[src/rtl/riscv_mem_arbiter_if.sv]
// Request/response bundle between the IF unit, the LSU, the unified memory and riscv_mem_arbiter.
// slave: arbiter side; master: requesters plus memory side.
interface riscv_mem_arbiter_if #(
  parameter int DATA_WIDTH = 32,
  parameter int MEM_WIDTH  = 4,
  parameter int WADDR_W    = 14
);
  logic                  if_req;
  logic [DATA_WIDTH-1:0] if_addr;
  logic                  if_gnt;
  logic                  if_rvalid;
  logic [DATA_WIDTH-1:0] if_rdata;
  logic                  if_err;

  logic                  d_req;
  logic                  d_we;
  logic [MEM_WIDTH-1:0]  d_be;
  logic [DATA_WIDTH-1:0] d_addr;
  logic [DATA_WIDTH-1:0] d_wdata;
  logic                  d_gnt;
  logic                  d_rvalid;
  logic [DATA_WIDTH-1:0] d_rdata;
  logic                  d_err;

  logic                  mem_en;
  logic                  mem_we;
  logic [MEM_WIDTH-1:0]  mem_be;
  logic [WADDR_W-1:0]    mem_addr;
  logic [DATA_WIDTH-1:0] mem_wdata;
  logic [DATA_WIDTH-1:0] mem_rdata;

  modport slave (
    input  if_req, if_addr,
    output if_gnt, if_rvalid, if_rdata, if_err,
    input  d_req, d_we, d_be, d_addr, d_wdata,
    output d_gnt, d_rvalid, d_rdata, d_err,
    output mem_en, mem_we, mem_be, mem_addr, mem_wdata,
    input  mem_rdata
  );

  modport master (
    output if_req, if_addr,
    input  if_gnt, if_rvalid, if_rdata, if_err,
    output d_req, d_we, d_be, d_addr, d_wdata,
    input  d_gnt, d_rvalid, d_rdata, d_err,
    input  mem_en, mem_we, mem_be, mem_addr, mem_wdata,
    output mem_rdata
  );
endinterface

[src/rtl/riscv_mem_arbiter.sv]
// Shares the single-port unified memory between fetch and load/store; one accept per cycle, 1-cycle response.
// Data wins conflicts by default; define RISCV_ARB_RR_EN for round-robin on conflict.
module riscv_mem_arbiter #(
  parameter int DATA_WIDTH = 32,
  parameter int MEM_WIDTH  = 4,
  parameter int MEM_SIZE   = 65536,
  parameter int HALF_MEM   = 32768,
  parameter int WADDR_W    = $clog2(MEM_SIZE / MEM_WIDTH)
) (
  input  logic                   clk,
  input  logic                   rst,
  riscv_mem_arbiter_if.slave     bus
);
  localparam int OFF = $clog2(MEM_WIDTH);

  typedef enum logic {OWN_IF = 1'b0, OWN_D = 1'b1} owner_e;

  logic   rsp_valid_q, rsp_valid_d;
  owner_e rsp_owner_q, rsp_owner_d;
  logic   rsp_err_q, rsp_err_d;
  logic   rsp_is_store_q, rsp_is_store_d;

  logic if_legal, d_legal;
  logic if_win, d_win;
  logic if_gnt, d_gnt;

`ifdef RISCV_ARB_RR_EN
  owner_e last_winner_q, last_winner_d;
`endif

  always_comb begin
    if_legal = (bus.if_addr[OFF-1:0] == '0) && (bus.if_addr < DATA_WIDTH'(HALF_MEM));
    d_legal  = (bus.d_addr[OFF-1:0] == '0) && (bus.d_addr < DATA_WIDTH'(MEM_SIZE));
`ifdef RISCV_ARB_RR_EN
    // On conflict, the requester that did not win last time goes first.
    d_win = bus.d_req && (!bus.if_req || (last_winner_q == OWN_IF));
`else
    d_win = bus.d_req;
`endif
    if_win = bus.if_req && !d_win;
    d_gnt  = d_win && !rst;
    if_gnt = if_win && !rst;
  end

  assign bus.d_gnt  = d_gnt;
  assign bus.if_gnt = if_gnt;

  // Illegal requests are granted but never strobe the memory.
  always_comb begin
    bus.mem_en    = 1'b0;
    bus.mem_we    = 1'b0;
    bus.mem_be    = '0;
    bus.mem_addr  = '0;
    bus.mem_wdata = '0;
    if (d_gnt) begin
      if (d_legal) begin
        bus.mem_en    = 1'b1;
        bus.mem_we    = bus.d_we;
        bus.mem_be    = bus.d_we ? bus.d_be : {MEM_WIDTH{1'b1}};
        bus.mem_addr  = bus.d_addr[WADDR_W+OFF-1:OFF];
        bus.mem_wdata = bus.d_wdata;
      end
    end else if (if_gnt && if_legal) begin
      bus.mem_en   = 1'b1;
      bus.mem_be   = {MEM_WIDTH{1'b1}};
      bus.mem_addr = bus.if_addr[WADDR_W+OFF-1:OFF];
    end
  end

  always_comb begin
    rsp_valid_d    = d_gnt || if_gnt;
    rsp_owner_d    = d_gnt ? OWN_D : OWN_IF;
    rsp_err_d      = d_gnt ? !d_legal : !if_legal;
    rsp_is_store_d = d_gnt && bus.d_we;
`ifdef RISCV_ARB_RR_EN
    last_winner_d  = rsp_valid_d ? rsp_owner_d : last_winner_q;
`endif
  end

  always_ff @(posedge clk or posedge rst) begin
    if (rst) begin
      rsp_valid_q    <= 1'b0;
      rsp_owner_q    <= OWN_IF;
      rsp_err_q      <= 1'b0;
      rsp_is_store_q <= 1'b0;
    end else begin
      rsp_valid_q    <= rsp_valid_d;
      rsp_owner_q    <= rsp_owner_d;
      rsp_err_q      <= rsp_err_d;
      rsp_is_store_q <= rsp_is_store_d;
    end
  end

`ifdef RISCV_ARB_RR_EN
  always_ff @(posedge clk or posedge rst) begin
    if (rst) begin
      last_winner_q <= OWN_D;
    end else begin
      last_winner_q <= last_winner_d;
    end
  end
`endif

  always_comb begin
    bus.if_rvalid = rsp_valid_q && (rsp_owner_q == OWN_IF);
    bus.d_rvalid  = rsp_valid_q && (rsp_owner_q == OWN_D);
    bus.if_err    = bus.if_rvalid && rsp_err_q;
    bus.d_err     = bus.d_rvalid && rsp_err_q;
    bus.if_rdata  = (bus.if_rvalid && !rsp_err_q) ? bus.mem_rdata : '0;
    bus.d_rdata   = (bus.d_rvalid && !rsp_err_q && !rsp_is_store_q) ? bus.mem_rdata : '0;
  end
endmodule

[src/flat_wrapper.sv]
// flat-port wrapper written by rule: the top's interface ports become plain ports
module riscv_mem_arbiter_flat 
#(
  parameter int DATA_WIDTH = 32,
  parameter int MEM_WIDTH  = 4,
  parameter int MEM_SIZE   = 65536,
  parameter int HALF_MEM   = 32768,
  parameter int WADDR_W    = $clog2(MEM_SIZE / MEM_WIDTH)
)
  (clk, rst, bus_if_req, bus_if_addr, bus_if_gnt, bus_if_rvalid, bus_if_rdata, bus_if_err, bus_d_req, bus_d_we, bus_d_be, bus_d_addr, bus_d_wdata, bus_d_gnt, bus_d_rvalid, bus_d_rdata, bus_d_err, bus_mem_en, bus_mem_we, bus_mem_be, bus_mem_addr, bus_mem_wdata, bus_mem_rdata);
  riscv_mem_arbiter_if #(.DATA_WIDTH(DATA_WIDTH), .MEM_WIDTH(MEM_WIDTH), .WADDR_W(WADDR_W)) bus_i ();
  input  logic clk;
  input  logic rst;
  input wire logic [$bits(bus_i.if_req)-1:0] bus_if_req;
  input wire logic [$bits(bus_i.if_addr)-1:0] bus_if_addr;
  output wire logic [$bits(bus_i.if_gnt)-1:0] bus_if_gnt;
  output wire logic [$bits(bus_i.if_rvalid)-1:0] bus_if_rvalid;
  output wire logic [$bits(bus_i.if_rdata)-1:0] bus_if_rdata;
  output wire logic [$bits(bus_i.if_err)-1:0] bus_if_err;
  input wire logic [$bits(bus_i.d_req)-1:0] bus_d_req;
  input wire logic [$bits(bus_i.d_we)-1:0] bus_d_we;
  input wire logic [$bits(bus_i.d_be)-1:0] bus_d_be;
  input wire logic [$bits(bus_i.d_addr)-1:0] bus_d_addr;
  input wire logic [$bits(bus_i.d_wdata)-1:0] bus_d_wdata;
  output wire logic [$bits(bus_i.d_gnt)-1:0] bus_d_gnt;
  output wire logic [$bits(bus_i.d_rvalid)-1:0] bus_d_rvalid;
  output wire logic [$bits(bus_i.d_rdata)-1:0] bus_d_rdata;
  output wire logic [$bits(bus_i.d_err)-1:0] bus_d_err;
  output wire logic [$bits(bus_i.mem_en)-1:0] bus_mem_en;
  output wire logic [$bits(bus_i.mem_we)-1:0] bus_mem_we;
  output wire logic [$bits(bus_i.mem_be)-1:0] bus_mem_be;
  output wire logic [$bits(bus_i.mem_addr)-1:0] bus_mem_addr;
  output wire logic [$bits(bus_i.mem_wdata)-1:0] bus_mem_wdata;
  input wire logic [$bits(bus_i.mem_rdata)-1:0] bus_mem_rdata;
  assign bus_i.if_req = bus_if_req;
  assign bus_i.if_addr = bus_if_addr;
  assign bus_if_gnt = bus_i.if_gnt;
  assign bus_if_rvalid = bus_i.if_rvalid;
  assign bus_if_rdata = bus_i.if_rdata;
  assign bus_if_err = bus_i.if_err;
  assign bus_i.d_req = bus_d_req;
  assign bus_i.d_we = bus_d_we;
  assign bus_i.d_be = bus_d_be;
  assign bus_i.d_addr = bus_d_addr;
  assign bus_i.d_wdata = bus_d_wdata;
  assign bus_d_gnt = bus_i.d_gnt;
  assign bus_d_rvalid = bus_i.d_rvalid;
  assign bus_d_rdata = bus_i.d_rdata;
  assign bus_d_err = bus_i.d_err;
  assign bus_mem_en = bus_i.mem_en;
  assign bus_mem_we = bus_i.mem_we;
  assign bus_mem_be = bus_i.mem_be;
  assign bus_mem_addr = bus_i.mem_addr;
  assign bus_mem_wdata = bus_i.mem_wdata;
  assign bus_i.mem_rdata = bus_mem_rdata;
  riscv_mem_arbiter #(.DATA_WIDTH(DATA_WIDTH), .MEM_WIDTH(MEM_WIDTH), .MEM_SIZE(MEM_SIZE), .HALF_MEM(HALF_MEM), .WADDR_W(WADDR_W)) u_core (.clk(clk), .rst(rst), .bus(bus_i));
endmodule
[config.mk]
export PLATFORM = ihp-sg13g2
export DESIGN_NAME = riscv_mem_arbiter_flat
export DESIGN_NICKNAME = d
export VERILOG_FILES = /design/src/rtl/riscv_mem_arbiter_if.sv /design/src/rtl/riscv_mem_arbiter.sv /design/src/flat_wrapper.sv
export SDC_FILE = /design/constraint.sdc
export NUM_CORES = 1
export LEC_CHECK = 0
export ABC_AREA = 1
export BUFFER_PORTS_ARGS = -buffer_cell sg13g2_buf_2
export CORE_ASPECT_RATIO = 1.75
export CORE_MARGIN = 18
export CORE_UTILIZATION = 25
export CTS_BUF_LIST = sg13g2_buf_2
export CTS_CLUSTER_DIAMETER = 30
export DETAILED_ROUTE_END_ITERATION = 16
export PLACE_DENSITY = 0.73
export SLEW_MARGIN = 25
export SYNTH_ARGS = -nofsm -noshare
export SYNTH_HDL_FRONTEND = slang
export SYNTH_SLANG_ARGS = --single-unit
[constraint.sdc]
create_clock -name clk -period 1.1 [get_ports clk]
set_input_delay 0.22 -clock clk [delete_from_list [all_inputs] [get_ports clk]]
set_output_delay 0.22 -clock clk [all_outputs]
set_load 0.05 [all_outputs]
==> results of run 1 <==
[what timing repair did]
action                     in CTS
cloned                          0
setup endpoints to repair     110
gates resized for setup       310
pin swaps                      45
hold buffers                    0
setup buffers                  28
[Yosys cell counts, drive strengths merged]
library cell	count	area, µm²
inv	42	228.6
nand3b	1	12.70
buf	16	123.4
and2	1	9.072
nor2	91	664.1
or2	1	9.072
nand4	13	141.5
nor2b	33	299.4
a21oi	1	9.072
nand2	27	196.0
nand3	15	136.1
nor3	4	65.32
dfrbpq	4	196.0
o21ai	4	36.29
[metrics by stage]
stage / setup slack, ns / std cells
detailed placement: -0.2817 / 546
global placement: -0.2445 / 546
CTS: -0.1937 / 575
floorplan: -0.3775 / 253
[cell families after synthesis]
logic type,synth area share
DFF,0.09215
AOI/OAI and AO/OA,0.02133
buffers and inverters,0.1655
and+or+nand+nor,0.7210
==> flow_metrics.py, run 1 <==
metrics = {
    "floorplan": {
        "die_h_um": 158.0,
        "ios": 259,
        "rows": 32,
        "initial_utilization": 0.2543,
        "die_x_um": 105.7,
    },
    "placed_design": {
        "place_hpwl_um": 12150,
        "io_buffers": 258,
        "dpl_cell_area_um2": 5327,
        "gp_congestion": 0.6298,
    },
    "global_routing": {
        "antenna_found_initial": 0,
        "grt_max_degree": 9,
    },
    "sta": {
        "endpoint_type": "top-level output",
        "grt_repair_worst_endpoint": "bus_mem_be[2]",
    },
    "clocking": {
        "cts.sinks": 4,
        "cts_made_buffers": 3,
        "cts_max_path_buffers": 2,
        "root_buffer": "buf_2",
        "htreeDepth": 1,
    },
    "logic_synthesis": {
        "syn_nets": 390,
        "syn_avg_cell_area_um2": 8.405,
        "synth_seq_cells": 4,
        "synth_area_um2": 2126,
        "yosysSeqAreaShare": 0.09215,
        "yosysWarnings": 1,
        "synth_cell_types": 16,
        "synthCells": 253,
    },
    "outcome": {
        "status": "did not finish",
        "stop_error": "[ERROR DPL-0033] detailed placement checks failed during check placement.",
        "stop_stage": "global routing (5_1_grt)",
    },
}
==> inputs of run 2 (changes only) <==
--- a/config.mk
+++ b/config.mk
@@ -7,13 +7,10 @@
 export LEC_CHECK = 0
 export ABC_AREA = 1
 export BUFFER_PORTS_ARGS = -buffer_cell sg13g2_buf_2
-export CORE_ASPECT_RATIO = 1.75
 export CORE_MARGIN = 18
-export CORE_UTILIZATION = 25
-export CTS_BUF_LIST = sg13g2_buf_2
-export CTS_CLUSTER_DIAMETER = 30
+export CORE_UTILIZATION = 20
 export DETAILED_ROUTE_END_ITERATION = 16
-export PLACE_DENSITY = 0.73
+export PLACE_DENSITY_LB_ADDON = 0.15
 export SLEW_MARGIN = 25
 export SYNTH_ARGS = -nofsm -noshare
 export SYNTH_HDL_FRONTEND = slang
==> run 2 against run 1 <==
Effect of this change:
- the flow now finishes, with violations (negative setup slack)
- area after synthesis unchanged
- synthesized cell count unchanged
==> flow_metrics.py, run 2 <==
metrics = {
    "setup_path": {
        "crit_family": "simple AND/OR/NAND/NOR gates",
        "slowest_delay_ns": 0.13,
        "cp_num_buf_inv": 5,
        "cp-end-kind": "output pin",
        "cp_max_fo": 6,
        "path_depth": 10,
        "crit_path_end": "bus_mem_addr[9]",
        "worstSetupPathType": "input port to output pin",
        "crit_required_ns": 0.88,
        "cpMostUsedCell": "buf_8",
        "crit_path_cell_trace": "buf_8 > nor2_2 > nand2_2 > nor3_2 > buf_2 > buf_8 > buf_1 > nand3_1 > nand2_2 > buf_8",
        "cp-startpoint": "bus_d_addr[20]",
        "start_kind": "input port",
        "critPathArrivalTime_ns": 1.08,
        "worst_path_max_delay_cell": "nor3_2",
    },
    "logic_synthesis": {
        "synth_common_cells": "nor2_1, inv_1, nor2b_1",
        "yosysSeqAreaShare": 0.09215,
        "syn_nets": 390,
        "yosysTopAreaCell": "nor2_1",
        "synthCells": 253,
        "synth_area_um2": 2126,
        "synth_seq_cells": 4,
        "syn_avg_cell_area_um2": 8.405,
        "synthTopCellsByArea": "nor2_1, nor2b_1, inv_1",
        "post-synth-top-count-cell": "nor2_1",
        "yosysWarnings": 1,
        "synth_cell_types": 16,
        "synth_top_area_frac": 0.3072,
        "synthFlopType": "dfrbpq_1",
    },
    "detailed_routing": {
        "avgViaCountPerCell": 4.834,
        "vias": 2799,
        "drt-total-wl_um": 17530,
        "routedWlPerCell_um": 30.28,
        "drtAntennaViolNets": 0,
        "drt_iter0_markers": 177,
        "dr.pass1.iters": 4,
        "drc": 0,
    },
    "sta": {
        "max_freq_mhz": 767.3,
        "period_share": 1.185,
        "fin_ws_ns": -0.2032,
        "rsz0062_at_grt": "yes",
        "hold_viol_final": 0,
        "setup_viol": 116,
        "worstMarginPinSlew_ns": 0.1754,
        "min_period_ns": 1.303,
        "slew_viol_final": 0,
        "drv_fanout": 0,
        "relSlewSlack": 0.9300,
    },
    "placed_design": {
        "io_buffers": 258,
        "preCtsSetupSlack_ns": -0.2225,
        "dpl_cell_area_um2": 5291,
        "post-place-cells": 537,
        "gp_congestion": 0.6352,
        "place_hpwl_um": 11430,
    },
    "global_routing": {
        "grt_pass1_vias": 2817,
        "grt_max_degree": 9,
        "antenna_found_initial": 0,
        "grt_util_all_layers": 0.1146,
        "grt_pass1_wl_um": 23830,
        "overflow": 0,
    },
    "clocking": {
        "htreeDepth": 1,
        "clk_transition_reported_paths_ns": 0.03,
        "cts_max_path_buffers": 2,
        "cts.sinks": 4,
        "cts_tree": "done",
        "cts_made_buffers": 3,
        "root_buffer": "buf_4",
        "ctsHoldBuffers": 0,
    },
    "layout": {
        "stdcell_count": 579,
        "drive_above_1_share": 0.7824,
        "layout_commonest_cell": "buf_2",
        "fill_cells": 398,
        "diodes": 0,
        "synthToLayoutAreaGrowth_pct": 281.5,
        "final_design_area_no_fill_um2": 8112,
        "layout.nets": 718,
        "final_cell_mix": "buf_2, buf_8, nor2_2",
    },
    "floorplan": {
        "initial_utilization": 0.2028,
        "ios": 259,
        "core_area_um2": 10480,
        "die_x_um": 139.1,
        "dieArea_um2": 19350,
        "die_h_um": 139.1,
        "tapcell.inserted": 0,
        "rows": 27,
    },
    "job": {
        "timing.max_cap.violations": 0,
    },
    "power": {
        "p_per_area_nw_per_um2": 88.32,
        "p_leak_nw": 299.1,
        "vdd_drop_max_uv": 3105,
        "finalPower_w": 0.0007165,
    },
    "min_path": {
        "worstHoldPathType": "input port to flop",
    },
    "outcome": {
        "status": "complete, but fails checks",
        "violations": "negative setup slack",
    },
}
-- run 2: cell counts after synthesis --
Identical to the previous run, type by type.
-- run 2: worst min-delay path by stage --
stage	end	startpoint	cells past startpoint	slack, ns
2_1_floorplan	u_core.rsp_valid_q$_DFF_PP0_	rst	1	0.27
3_5_place_dp	u_core.rsp_valid_q$_DFF_PP0_	rst	3	0.44
5_1_grt	u_core.rsp_owner_q$_DFF_PP0_	rst	3	0.26
6_report	u_core.rsp_valid_q$_DFF_PP0_	rst	3	0.25
4_1_cts	u_core.rsp_valid_q$_DFF_PP0_	rst	3	0.25
3_3_place_gp	u_core.rsp_valid_q$_DFF_PP0_	rst	3	0.43
-- run 2: repair_timing --
action                     CTS  global route
pin swaps                   37            38
gates resized for setup    292            32
hold endpoints to repair     0             0
setup buffers               32            15
setup endpoints to repair  116           120
-- run 2: layout make-up --
cell class / instances / area (µm²) / share of cell area
flip-flops and latches: 4 / 199.6 / 0.02460
inverters: 42 / 252.2 / 0.03109
clock buffers: 3 / 43.55 / 0.005368
multi-input cells: 191 / 2068 / 0.2550
repair buffers: 339 / 5548 / 0.6840
-- run 2: worst min-delay path, delay by kind of cell --
family	cells	cell delay, ns
buffers and inverters	2	0.12
AO/OA/AOI/OAI	1	0.03
-- run 2: metrics by stage --
step | util | hold slack, ns | setup TNS (ns)
floorplan | - | 0.2727 | -11.97
global placement | 0.5047 | 0.4343 | -8.451
detailed placement | 0.5047 | 0.4360 | -9.082
CTS | 0.7397 | 0.2471 | -8.884
global route | 0.7738 | 0.2640 | -21.00
finish | 0.7738 | 0.2510 | -12.76
-- run 2: cells by family (layout without fill, tap and decap cells) --
| group | Yosys count | in the layout | synth area share |
|---|---|---|---|
| simple gates | 186 | 186 | 0.7210 |
| buf+inv | 58 | 384 | 0.1655 |
| compound gates | 5 | 5 | 0.02133 |
| flops | 4 | 4 | 0.09215 |
-- run 2: per-layer routing --
metal   vias to the layer above  track usage  routed length [µm]
Metal5                        -            0                   0
Metal4                        0     0.002186                 750
Metal3                       98       0.1681                7291
Metal2                     1287       0.3062                9490
Metal1                     1414            -                   -
-- run 2: power by group --
group / total (W) / internal (W) / switching (W)
logic: 0.000380 / 0.000238 / 0.000142
clock network: 0.000136 / 0.0000988 / 0.0000370
registers: 0.000201 / 0.000199 / 0.00000228
No activity file was read; power rests on OpenSTA's default activity.
==> inputs of run 3 (changes only) <==
--- a/config.mk
+++ b/config.mk
@@ -11,6 +11,7 @@
 export CORE_UTILIZATION = 20
 export DETAILED_ROUTE_END_ITERATION = 16
 export PLACE_DENSITY_LB_ADDON = 0.15
+export RECOVER_POWER = 100
 export SLEW_MARGIN = 25
 export SYNTH_ARGS = -nofsm -noshare
 export SYNTH_HDL_FRONTEND = slang
==> run 3 against run 2 <==
Effect of this change:
- the flow still finishes with violations (negative setup slack)
- die area is the same
- clock power is essentially flat
- worst hold slack better by 0.031 ns
- worst setup slack got worse by 0.0048 ns
- largest power group unchanged
==> flow_metrics.py, run 3 (same netlist as run 2, synthesis figures left out) <==
metrics = {
    "setup_path": {
        "crit_path_cell_trace": "buf_1 > nor2_2 > inv_2 > nor3_2 > buf_2 > buf_8 > buf_1 > nand3_1 > nand2_2 > buf_8",
        "cp_max_fo": 6,
        "worstSetupPathType": "input port to output pin",
        "worst_path_max_delay_cell": "nand3_1",
        "cp_num_buf_inv": 6,
        "slowest_delay_ns": 0.12,
        "crit_required_ns": 0.88,
        "cp-end-kind": "output pin",
        "cp-startpoint": "rst",
        "start_kind": "input port",
        "critPathArrivalTime_ns": 1.09,
        "crit_family": "buffers and inverters",
    },
    "detailed_routing": {
        "drtAntennaViolNets": 0,
        "routedWlPerCell_um": 30.27,
        "drc": 0,
        "vias": 2801,
        "drt_iter0_markers": 177,
        "avgViaCountPerCell": 4.838,
        "dr.pass1.iters": 4,
        "drt-total-wl_um": 17530,
    },
    "sta": {
        "slew_viol_final": 0,
        "fin_setup_tns_ns": -12.80,
        "min_period_ns": 1.308,
        "drv_fanout": 0,
        "max_freq_mhz": 764.5,
        "hold_viol_final": 0,
        "worstMarginPinSlew_ns": 0.2412,
        "fin_ws_ns": -0.2081,
        "rsz0062_at_grt": "yes",
        "period_share": 1.189,
        "setup_viol": 116,
        "relSlewSlack": 0.9038,
    },
    "global_routing": {
        "grt_pass1_wl_um": 23830,
        "antenna_found_initial": 0,
        "grt_pass1_vias": 2817,
        "grt_max_degree": 9,
        "overflow": 0,
        "grt_util_all_layers": 0.1146,
    },
    "placed_design": {
        "preCtsSetupSlack_ns": -0.2225,
        "place_hpwl_um": 11430,
        "gp_congestion": 0.6352,
        "io_buffers": 258,
    },
    "floorplan": {
        "die_x_um": 139.1,
        "tapcell.inserted": 0,
        "ios": 259,
        "initial_utilization": 0.2028,
        "rows": 27,
        "die_h_um": 139.1,
        "dieArea_um2": 19350,
        "core_area_um2": 10480,
    },
    "clocking": {
        "cts.sinks": 4,
        "htreeDepth": 1,
        "ctsHoldBuffers": 0,
        "root_buffer": "buf_4",
        "cts_max_path_buffers": 2,
        "clk_transition_reported_paths_ns": 0.03,
        "cts_made_buffers": 3,
        "cts_tree": "done",
    },
    "layout": {
        "diodes": 0,
        "drive_above_1_share": 0.7789,
        "layout.nets": 718,
        "layout_commonest_cell": "buf_2",
        "synthToLayoutAreaGrowth_pct": 280.6,
        "fill_cells": 400,
        "final_cell_mix": "buf_2, buf_8, nor2_2",
    },
    "power": {
        "p_leak_nw": 299.2,
        "p_per_area_nw_per_um2": 88.13,
        "vdd_drop_max_uv": 2282,
        "finalPower_w": 0.0007133,
    },
    "outcome": {
        "violations": "negative setup slack",
        "status": "complete, but fails checks",
    },
    "min_path": {
        "worstHoldPathType": "input port to flop",
        "hold_end": "u_core.rsp_owner_q$_DFF_PP0_",
        "min_from": "bus_d_req",
        "hold_path_depth": 4,
    },
    "job": {
        "timing.max_cap.violations": 0,
    },
}
==> run 3: layout make-up <==
| type | count | area (µm²) | area share |
|---|---|---|---|
| inverters | 42 | 252.2 | 0.03116 |
| clock buffers | 3 | 43.55 | 0.005380 |
| multi-input cells | 191 | 2068 | 0.2555 |
| flip-flops and latches | 4 | 199.6 | 0.02466 |
| repair buffers | 339 | 5530 | 0.6833 |
==> run 3: tightest hold or removal path, cell delays in order <==
cell    delay, ns
buf_8        0.06
inv_8        0.02
nor2_2       0.03
buf_1        0.06
==> run 3: where the power goes <==
group | internal, W | total (W) | switching (W)
sequential | 0.000199 | 0.000201 | 0.00000228
clock | 0.0000988 | 0.000136 | 0.0000370
combinational | 0.000234 | 0.000377 | 0.000142
==> run 3: worst max path at each step <==
stage | end | slack (ns) | cells after the start
3_5_place_dp | bus_mem_addr[5] | -0.22 | 9
5_1_grt | bus_mem_addr[9] | -0.29 | 10
4_1_cts | bus_mem_addr[0] | -0.17 | 8
6_report | bus_mem_addr[9] | -0.21 | 10
2_1_floorplan | bus_mem_be[0] | -0.38 | 7
3_3_place_gp | bus_mem_addr[4] | -0.19 | 9
==> run 3: what timing repair did <==
action	4_1_cts	5_1_grt
cloned	0	0
setup buffers	32	15
pin swaps	37	38
gates resized for setup	292	32
setup endpoints to repair	116	120
==> run 3: routing by layer <==
| layer | GRT usage | vias up | routed length [µm] |
|---|---|---|---|
| Metal1 | - | 1413 | - |
| Metal2 | 0.3062 | 1288 | 9456 |
| Metal3 | 0.1681 | 100 | 7292 |
| Metal4 | 0.002186 | 0 | 780 |
| Metal5 | 0 | - | 0 |
==> run 3: stage by stage <==
stage | instances | util | cell area, µm² | hold slack, ns
finish | 579 | 0.7721 | 8094 | 0.2817
global route | 579 | 0.7721 | 8094 | 0.2894
CTS | 572 | 0.7397 | 7755 | 0.2471
detailed placement | 537 | 0.5047 | 5291 | 0.4360
global placement | 537 | 0.5047 | 5291 | 0.4343
floorplan | 253 | - | 2551 | 0.2727
==> inputs of run 4 (changes only) <==
--- a/config.mk
+++ b/config.mk
@@ -9,8 +9,9 @@
 export BUFFER_PORTS_ARGS = -buffer_cell sg13g2_buf_2
 export CORE_MARGIN = 18
 export CORE_UTILIZATION = 20
+export CTS_BUF_LIST = sg13g2_buf_4 sg13g2_buf_8 sg13g2_buf_16
 export DETAILED_ROUTE_END_ITERATION = 16
-export PLACE_DENSITY_LB_ADDON = 0.15
+export PLACE_DENSITY = 0.62
 export RECOVER_POWER = 100
 export SLEW_MARGIN = 25
 export SYNTH_ARGS = -nofsm -noshare
==> run 4 against run 3 <==
Effect of this change:
- the run still ends with negative setup slack unresolved
- flip-flop and latch count is the same
- critical endpoint is now bus_mem_addr[11]
- maximum frequency rose by 3.0%
- worst hold slack worse by 0.024 ns
- wire length increased by 4.2%
- highest routed layer unchanged
- critical path type unchanged
==> flow_metrics.py, run 4 (same netlist as run 2, synthesis figures left out) <==
metrics = {
    "outcome": {
        "status": "complete, but fails checks",
        "violations": "negative setup slack",
    },
    "floorplan": {
        "core_area_um2": 10480,
        "initial_utilization": 0.2028,
        "tapcell.inserted": 0,
        "rows": 27,
        "die_x_um": 139.1,
        "die_h_um": 139.1,
        "dieArea_um2": 19350,
        "ios": 259,
    },
    "power": {
        "vdd_drop_max_uv": 4142,
        "p_per_area_nw_per_um2": 88.62,
        "p_leak_nw": 303.9,
    },
    "global_routing": {
        "grt_util_all_layers": 0.1223,
        "grt_max_degree": 9,
        "antenna_found_initial": 0,
        "overflow": 0,
        "grt_pass1_wl_um": 25330,
        "grt_pass1_vias": 2917,
    },
    "setup_path": {
        "cp_max_fo": 3,
        "worst_path_max_delay_cell": "nand4_1",
        "crit_path_cell_trace": "buf_2 > nor2_2 > nand2_2 > nor3_2 > buf_2 > buf_8 > nand4_1 > nand2_2 > buf_8",
        "cp-end-kind": "output pin",
        "crit_required_ns": 0.88,
        "cp_num_buf_inv": 4,
        "critPathArrivalTime_ns": 1.05,
        "cp-startpoint": "bus_if_addr[25]",
        "start_kind": "input port",
        "worstSetupPathType": "input port to output pin",
        "slowest_delay_ns": 0.15,
        "crit_family": "simple AND/OR/NAND/NOR gates",
    },
    "detailed_routing": {
        "avgViaCountPerCell": 4.897,
        "drc": 0,
        "drtAntennaViolNets": 0,
        "dr.pass1.iters": 4,
        "routedWlPerCell_um": 32.00,
        "vias": 2796,
        "drt_iter0_markers": 197,
        "drt-total-wl_um": 18270,
    },
    "sta": {
        "hold_viol_final": 0,
        "fin_ws_ns": -0.1694,
        "slew_viol_final": 0,
        "rsz0062_at_grt": "yes",
        "period_share": 1.154,
        "setup_viol": 116,
        "fin_setup_tns_ns": -10.15,
        "relSlewSlack": 0.9390,
        "worstMarginPinSlew_ns": 0.1529,
        "drv_fanout": 0,
        "max_freq_mhz": 787.8,
        "min_period_ns": 1.269,
    },
    "clocking": {
        "cts.sinks": 4,
        "cts_max_path_buffers": 2,
        "clk_transition_reported_paths_ns": 0.03,
        "cts_made_buffers": 3,
        "cts_tree": "done",
        "root_buffer": "buf_4",
        "htreeDepth": 1,
    },
    "placed_design": {
        "io_buffers": 258,
        "place_hpwl_um": 11900,
        "dpl_cell_area_um2": 5302,
        "gp_congestion": 0.6719,
    },
    "layout": {
        "diodes": 0,
        "final_design_area_no_fill_um2": 8150,
        "fill_cells": 376,
        "layout_commonest_cell": "buf_2",
        "synthToLayoutAreaGrowth_pct": 283.3,
        "multi_input_area_um2": 2076,
        "drive_above_1_share": 0.7916,
        "regArea_um2": 199.6,
        "final_cell_mix": "buf_2, buf_8, nor2_2",
        "layout.nets": 710,
    },
    "job": {
        "timing.max_cap.violations": 0,
    },
    "min_path": {
        "min_from": "rst",
        "worstHoldPathType": "input port to flop",
    },
}
run 4: cell types whose count changed in the layout (fill, tap and decap cells not counted), sizes merged:
cell,previous run,this run
buf,342,334
run 4: worst paths after layout:
kind	end	slack, ns	cells after the start
hold / removal	u_core.rsp_valid_q$_DFF_PP0_	0.26	3
min in group asynchronous	u_core.rsp_valid_q$_DFF_PP0_	0.42	3
max in group asynchronous	u_core.rsp_owner_q$_DFF_PP0_	0.66	3
setup / recovery	bus_mem_addr[11]	-0.17	9
run 4: area by class of cell:
cell class | count | area share
clock buffer | 3 | 0.005343
inverter | 42 | 0.03117
timing repair buffer | 331 | 0.6843
multi-input combinational | 191 | 0.2547
sequential | 4 | 0.02449
run 4: stage by stage:
step	cells	total power (W)	setup slack, ns	util	hold WS [ns]
global route	571	0.0007591	-0.2421	0.7774	0.2780
global placement	540	0.0004955	-0.2343	0.5057	0.4338
detailed placement	540	0.0005013	-0.2445	0.5057	0.4406
finish	571	0.0007222	-0.1694	0.7774	0.2578
floorplan	253	0.0003153	-0.3775	-	0.2727
CTS	569	0.0006928	-0.1456	0.7487	0.2517
run 4: timing repair:
item,CTS,global route
endpoints found under the setup margin,112,118
pin swaps,33,17
hold buffers,0,0
resized for setup,293,32
setup buffers,26,8
run 4: metal layers:
layer / track usage / vias to the layer above / wire length, µm
Metal2: 0.3298 / 1315 / 10080
Metal5: 0 / - / 0
Metal1: - / 1401 / -
Metal3: 0.1772 / 80 / 7628
Metal4: 0.001943 / 0 / 559
run 4: power breakdown:
part	switching, W	total (W)	internal [W]
Combinational	0.000147	0.000388	0.000241
Sequential	0.00000206	0.000201	0.000199
Clock	0.0000351	0.000134	0.0000988
Total	0.000184	0.000722	0.000538
